`src/rtl/tdc_delay_capture_core.sv`:
```
// Time-to-digital converter core: pulse source, delay line, snapshot,
// synchronizer and registered popcount of the captured thermometer code.
module tdc_delay_capture_core #(
  parameter int    N          = 64,
  parameter string DL_TYPE    = "DAND",
  parameter int    N_SYNC     = 1,
  parameter string POP_METHOD = "SV"
) (
  input  logic             clk,
  input  logic             rst_n,
  input  logic             en,
  input  logic             launch,
  input  logic             capture,
  input  logic             pg_src,
  input  logic             pg_bypass,
  input  logic             pg_in,
  input  logic             pg_tog,
  output logic [$clog2(N):0] hw
);

  localparam int HW_W    = $clog2(N) + 1;
  localparam int LG      = $clog2(N);
  localparam int P       = 1 << LG;
  localparam bit IS_DAND = (DL_TYPE == "DAND");
  localparam bit IS_TREE = (POP_METHOD == "TREE");

  logic            tog_q;
  logic            launch_q;
  logic            pg_sel;
  logic            dl_in;
  logic [N-1:0]    d;
  logic [N-1:0]    d_nxt;
  logic [N-1:0]    snap;
  logic [N-1:0]    pop_src;
  logic [HW_W-1:0] pop_cnt;

  assign pg_sel = pg_src ? tog_q : pg_in;
  assign dl_in  = pg_bypass ? pg_sel : launch_q;

  // DAND stages are gated by the line input, so a low input empties the line
  if (IS_DAND) begin : g_dand
    assign d_nxt = {d[N-2:0] & {(N-1){dl_in}}, dl_in};
  end else begin : g_rca
    assign d_nxt = {d[N-2:0], dl_in};
  end

  always_ff @(posedge clk or negedge rst_n) begin
    if (!rst_n) begin
      tog_q    <= 1'b0;
      launch_q <= 1'b0;
      d        <= '0;
      snap     <= '0;
    end else if (en) begin
      if (pg_tog)  tog_q    <= ~tog_q;
      if (launch)  launch_q <= pg_sel;
      d <= d_nxt;
      if (capture) snap     <= d;
    end
  end

  if (N_SYNC == 0) begin : g_nosync
    assign pop_src = snap;
  end else begin : g_sync
    logic [N-1:0] s_q [N_SYNC];

    always_ff @(posedge clk or negedge rst_n) begin
      if (!rst_n) begin
        for (int i = 0; i < N_SYNC; i++) s_q[i] <= '0;
      end else if (en) begin
        s_q[0] <= snap;
        for (int i = 1; i < N_SYNC; i++) s_q[i] <= s_q[i-1];
      end
    end

    assign pop_src = s_q[N_SYNC-1];
  end

  if (IS_TREE) begin : g_tree
    // Leaves padded to a power of two; each level halves the node count
    for (genvar l = 0; l <= LG; l++) begin : g_lvl
      logic [HW_W-1:0] v [P>>l];
      for (genvar i = 0; i < (P >> l); i++) begin : g_n
        if (l == 0) begin : g_leaf
          if (i < N) begin : g_bit
            assign v[i] = HW_W'(pop_src[i]);
          end else begin : g_pad
            assign v[i] = '0;
          end
        end else begin : g_add
          assign v[i] = g_lvl[l-1].v[2*i] + g_lvl[l-1].v[2*i+1];
        end
      end
    end
    assign pop_cnt = g_lvl[LG].v[0];
  end else begin : g_loop
    always_comb begin
      pop_cnt = '0;
      for (int i = 0; i < N; i++) pop_cnt = pop_cnt + HW_W'(pop_src[i]);
    end
  end

  always_ff @(posedge clk or negedge rst_n) begin
    if (!rst_n)  hw <= '0;
    else if (en) hw <= pop_cnt;
  end

endmodule

```
`config.mk`:
```
export PLATFORM = asap7
export DESIGN_NAME = tdc_delay_capture_core
export DESIGN_NICKNAME = d
export VERILOG_FILES = /design/src/rtl/tdc_delay_capture_core.sv
export SDC_FILE = /design/constraint.sdc
export NUM_CORES = 1
export LEC_CHECK = 0
export BUFFER_PORTS_ARGS = -buffer_cell BUFx2_ASAP7_75t_R
export CAP_MARGIN = 20
export CORE_MARGIN = 1
export CORE_UTILIZATION = 61
export CORNER = TC
export DETAILED_ROUTE_END_ITERATION = 6
export PLACE_DENSITY = 0.89
export SYNTH_ARGS = -nofsm -noshare
export SYNTH_HDL_FRONTEND = slang
export SYNTH_SLANG_ARGS = --single-unit
```
`constraint.sdc`:
```
# times in ps, capacitances in fF
create_clock -name clk -period 910 [get_ports clk]
set_input_delay 91 -clock clk [delete_from_list [all_inputs] [get_ports clk]]
set_output_delay 91 -clock clk [all_outputs]
set_load 0.5 [all_outputs]
```
==> results.cfg, run 1 <==
[outcome]
status = complete, but fails checks
violations = max-slew violations

[sta]
maxSlewViolCount = 38
fin_setup_tns_ps = 0
clock.fmax_ghz = 1.13
skew_ps = 8.01
min_period_ps = 887
rsz0062_at_grt = true
tightestPinTransition_ps = 335
setup_viol = 0
slew_headroom = -0.0482
setup_ws_ps = 23.0
finalHoldViolCount = 0
finalCritPeriodShare = 0.975

[drt]
num_vias = 7956
drc_errors = 0
via_per_inst = 7.07
drt_iter0_markers = 204
wl_m2_um = 737
firstDrtPassIters = 4
route.m4.wl_um = 234
wl_um = 2140
antenna_left = 0
wl_m3_um = 1130
routedWlPerCell_um = 1.90

[cts]
clkSinkCount = 201
cts_buffers = 25
cts_tree = done
ctsHoldBuffers = 0
cts_max_path_buffers = 3
cts_root_buffer = BUFx4
cts.htree.levels = 1
clk_pin_slew_ps = 15
clock_latency_ps = 96

[finish]
antennaDiodeCount = 0
syn_to_final_growth_pct = 12.7
drive_gt1_frac = 0.179
nets = 1061
nFillCells = 1025
postLayoutCellArea_um2 = 156

[worst_setup_path]
cp_num_buf_inv = 4
crit_family = adder cells
cp_data_required_time_ps = 997
cp-start-kind = register
crit_type = register to register
critPathLaunch = g_sync.s_q[31]$_DFFE_PN0P_
crit_top_cell = FAx1
slowest_delay_ps = 76
cp-end-kind = register
arrival_ps = 974
reg2reg_from = g_sync.s_q[31]$_DFFE_PN0P_
crit_slowest_cell = FAx1
worstPathCellList = FAx1 > INVx1 > FAx1 > FAx1 > FAx1 > INVx1 > FAx1 > INVx1 > FAx1 > INVx1 > FAx1 > FAx1 > OR2x2 > MAJx2 > MAJx2 > AO21x2 > OR5x1 > OA211x2
r2r_slack_ps = 23
cp_max_fo = 4

[global_route]
grt_pass1_wl_um = 3660
grt_pass1_vias = 7407
grt_use_total = 0.0945
grt_max_degree = 150
grt_overflow_total = 0

[yosys]
yosys.area_share.simple = 0.108
ys_seq_area_frac = 0.549
syn_area_um2 = 139
synth-compound-area-share = 0.198
netlist_instances = 789
synth_fa_ha_area_frac = 0.0803
synth-xor-area-share = 0.0116
ys_ff_latch = 201
async_flop_share = 1.00
synth_comb_area_leader = compound AO/OA/AOI/OAI gates
synth_ff_type = DFFASRHQNx1
synth_warnings = 1
synth_cell_types = 36
syn_avg_cell_area_um2 = 0.176

[placed_design]
placed_area_um2 = 149
gp_congestion = 0.562
hpwl_um = 1420
portBuffers = 15
dp_slack_ps = -1.28

[job]
cap_violations = 0

[floorplanning]
dieArea_um2 = 292
row_count = 55
fp.dieW_um = 17.1
die_height_um = 17.1
core_area_um2 = 223
start_util = 0.622
io_pins = 16

[hold_path]
hold_class = input port to async pin
## area by class of cell
class	instances	area (µm²)	share of cell area
Tap cell	110	3.21	0.0205
Clock inverter	1	0.350	0.00224
Tie cell	201	8.79	0.0562
Timing Repair Buffer	33	3.02	0.0193
Inverter	86	3.83	0.0245
Clock buffer	41	5.83	0.0373
Multi-Input combinational cell	452	55.1	0.353
Sequential cell	201	76.2	0.487
## kinds of logic after synthesis
family                   Yosys count
AO/OA/AOI/OAI                    219
XOR/XNOR                          10
adder cells (fa/ha/maj)           56
buffers and inverters            135
flip-flops                       201
other                              1
AND/OR/NAND/NOR                  167
## state kept, by name, indices dropped and copies added (netlist names)
register	flops
d	64
g_sync.s_q	64
hw	7
launch_q	1
snap	64
tog_q	1
## metal layers
metal,track usage,part of all wire
M7,0,0
M6,0,0
M5,0.0170,0.017
M4,0.0190,0.11
M3,0.196,0.53
M2,0.234,0.34
## worst reg2reg max path: cells and delay by family (launching register included)
family / cells / stage delay [ps]
AO/OA/AOI/OAI: 2 / 66
adder cells (fa/ha/maj): 10 / 582
buffers and inverters: 4 / 80
flip-flops: 1 / 73
AND/OR/NAND/NOR: 2 / 80
## path summary, 6_finish.rpt
path                                             end  cells past startpoint
min in group clk                launch_q$_DFFE_PN0P_                      3
worst min register to register  snap[25]$_DFFE_PN0P_                      1
worst min-delay path               d[61]$_DFFE_PN0P_                      1
worst max-delay path               hw[5]$_DFFE_PN0P_                     18
worst max register to register     hw[5]$_DFFE_PN0P_                     18
max in group asynchronous          d[44]$_DFFE_PN0P_                      2
## stage by stage
stage / util / cells / hold slack, ps
2_1_floorplan: - / 989 / 54.6
3_3_place_gp: 0.669 / 1072 / 56.4
3_5_place_dp: 0.669 / 1072 / 57.4
4_1_cts: 0.699 / 1120 / 23.5
5_1_grt: 0.701 / 1125 / 21.2
6_report: 0.701 / 1125 / 6.84
## synth_stat cells, types with 2 or more instances
cell,count,area share
AND2x2,49,0.031
BUFx2,49,0.026
OA21x2,25,0.018
DFFASRHQNx1,201,0.55
MAJx2,4,0.0038
NAND2x1,31,0.020
AO21x2,2,0.0015
INVx2,3,0.0013
OR5x1,2,0.0017
AND3x1,66,0.042
NOR2x1,3,0.0019
OAI22x1,64,0.067
XOR2x2,4,0.0046
AO21x1,5,0.0032
AOI21x1,111,0.093
OAI21x1,3,0.0025
XNOR2x2,6,0.0069
OR3x1,4,0.0025
FAx1,52,0.077
OR2x2,5,0.0032
OA31x2,2,0.0032
INVx1,83,0.026
AND5x1,2,0.0017
## cells in the final DEF, fill, tap and decap left out, types with 24 or more instances in the layout
cell	n
DFFASRHQNx1	201
INVx1	81
FAx1	52
OA21x2	25
AND2x2	49
NAND2x1	31
AND3x1	66
OAI22x1	64
AOI21x1	111
TIEHIx1	201
BUFx8	27
BUFx2	24
## repair_timing
action	CTS	global route
setup buffers	6	5
gates resized for setup	2	0
setup endpoints to repair	1	3
gates cloned	0	0
pin swaps	13	11
Power of run 1 is not shown: default switching activity piles up to over one toggle a cycle in this logic, so the estimate is an artifact.
==> run 2: changes to the inputs <==
--- a/config.mk
+++ b/config.mk
@@ -7,9 +7,10 @@
 export LEC_CHECK = 0
 export BUFFER_PORTS_ARGS = -buffer_cell BUFx2_ASAP7_75t_R
 export CAP_MARGIN = 20
-export CORE_MARGIN = 1
 export CORE_UTILIZATION = 61
 export CORNER = TC
+export CTS_BUF_LIST = BUFx8_ASAP7_75t_R
+export CTS_CLUSTER_DIAMETER = 20
 export DETAILED_ROUTE_END_ITERATION = 6
 export PLACE_DENSITY = 0.89
 export SYNTH_ARGS = -nofsm -noshare
==> results.cfg, run 2 (synthesized netlist as in run 1, its figures left out) <==
[outcome]
status = complete, but fails checks
violations = max-slew violations

[floorplanning]
row_count = 55
fp.dieW_um = 17.1
io_pins = 16
core_area_um2 = 223
start_util = 0.622
die_height_um = 17.1
dieArea_um2 = 292

[worst_setup_path]
slowest_delay_ps = 76
cp-end-kind = register
crit_slowest_cell = FAx1
cp_num_cells = 18
reg2reg_from = g_sync.s_q[31]$_DFFE_PN0P_
cp_data_required_time_ps = 983
crit_type = register to register
r2r_slack_ps = 26
arrival_ps = 957
crit_top_cell = FAx1
crit_family = adder cells
cp-start-kind = register
cp_max_fo = 4
r2r_end = hw[5]$_DFFE_PN0P_
worstPathCellList = FAx1 > INVx1 > FAx1 > FAx1 > FAx1 > INVx1 > FAx1 > INVx1 > FAx1 > INVx1 > FAx1 > FAx1 > OR2x2 > MAJx2 > MAJx2 > AO21x2 > OR5x1 > OA211x2
cp_num_buf_inv = 4
reg2reg_depth = 18

[drt]
num_vias = 7917
firstDrtPassIters = 4
antenna_left = 0
via_per_inst = 7.04
drt_iter0_markers = 239
routedWlPerCell_um = 1.91
drc_errors = 0
wl_um = 2150

[placed_design]
portBuffers = 15
gp_congestion = 0.562
hpwl_um = 1420
dp_slack_ps = -1.28

[cts]
cts_buffers = 25
cts_max_path_buffers = 3
cts_tree = done
cts_root_buffer = BUFx8
cts.htree.levels = 1
clk_pin_slew_ps = 15
clock_latency_ps = 80
clkSinkCount = 201

[sta]
finalCritPeriodShare = 0.972
fin_hold_ws_ps = 22.6
setup_ws_ps = 25.9
maxSlewViolCount = 38
finalHoldViolCount = 0
skew_ps = 5.32
slew_headroom = -0.0696
min_period_ps = 884
setup_viol = 0
tightestPinTransition_ps = 342
rsz0062_at_grt = true
clock.fmax_ghz = 1.13

[finish]
largestRegisters = d (64), g_sync.s_q (64), snap (64)
syn_to_final_growth_pct = 12.6
antennaDiodeCount = 0
nFillCells = 1035
final_cell_mix = 201 x DFFASRHQNx1, 201 x TIEHIx1, 111 x AOI21x1
drive_gt1_frac = 0.168
nets = 1061

[global_route]
grt.busiest_layer = M2
use_m3 = 0.194
grt_use_total = 0.0946
grt_pass1_vias = 7405
use_m4 = 0.0188
grt_max_degree = 150
grt_pass1_wl_um = 3660
grt_use_m2 = 0.236
grt_overflow_total = 0

[hold_path]
hold_class = input port to async pin

[job]
cap_violations = 0
[run 2: changes by cell type in the layout (fill, tap and decap cells not counted)]
cell	change
BUFx2	-11
BUFx4	-3
BUFx8	+3
INVx1	+11
[run 2: how the worst max path moves through the flow]
stage,from,end,slack [ps]
6_report,g_sync.s_q[31]$_DFFE_PN0P_,hw[5]$_DFFE_PN0P_,26
5_1_grt,g_sync.s_q[25]$_DFFE_PN0P_,hw[5]$_DFFE_PN0P_,-14
4_1_cts,g_sync.s_q[37]$_DFFE_PN0P_,hw[5]$_DFFE_PN0P_,1
3_5_place_dp,g_sync.s_q[25]$_DFFE_PN0P_,hw[5]$_DFFE_PN0P_,-1
3_3_place_gp,g_sync.s_q[37]$_DFFE_PN0P_,hw[5]$_DFFE_PN0P_,28
2_1_floorplan,g_sync.s_q[7]$_DFFE_PN0P_,hw[5]$_DFFE_PN0P_,33
[run 2: worst register-to-register path: cells and delay by family (launching register included)]
family	cells	stage delay, ps
buffers and inverters	4	80
AOI/OAI and AO/OA	2	66
DFF	1	73
adders and majority gates	10	580
and+or+nand+nor	2	80
[run 2: metrics by stage]
stage               cells  instance area (µm²)  TNS, ps   util
detailed placement   1072                  149    -1.28  0.669
CTS                  1120                  156        0  0.699
finish               1125                  156        0  0.701
global route         1125                  156    -28.0  0.701
global placement     1072                  149        0  0.669
floorplan             989                  147        0      -
[run 2: what timing repair did]
action / CTS / global route
endpoints found under the setup margin: 1 / 3
resized for setup: 2 / 0
hold endpoints to repair: 0 / 0
setup buffers: 6 / 5
cloned: 0 / 0
pin swaps: 13 / 11
hold buffers: 0 / 0
[run 2: layout make-up]
type / instances / area (µm²) / area share
timing repair buffer: 33 / 3.02 / 0.0193
sequential: 201 / 76.2 / 0.488
multi-input combinational: 452 / 55.1 / 0.353
clock buffer: 30 / 5.25 / 0.0336
tap: 110 / 3.21 / 0.0205
inverter: 86 / 3.83 / 0.0245
clock inverter: 12 / 0.831 / 0.00532
tie: 201 / 8.79 / 0.0563
[run 2: per-layer routing]
| metal | part of all wire | routed length (µm) |
|---|---|---|
| M7 | 0 | 0 |
| M4 | 0.10 | 218 |
| M5 | 0.022 | 47 |
| M3 | 0.53 | 1130 |
| M6 | 0 | 0 |
| M2 | 0.35 | 747 |
Power of run 2 is left out for the same reason.
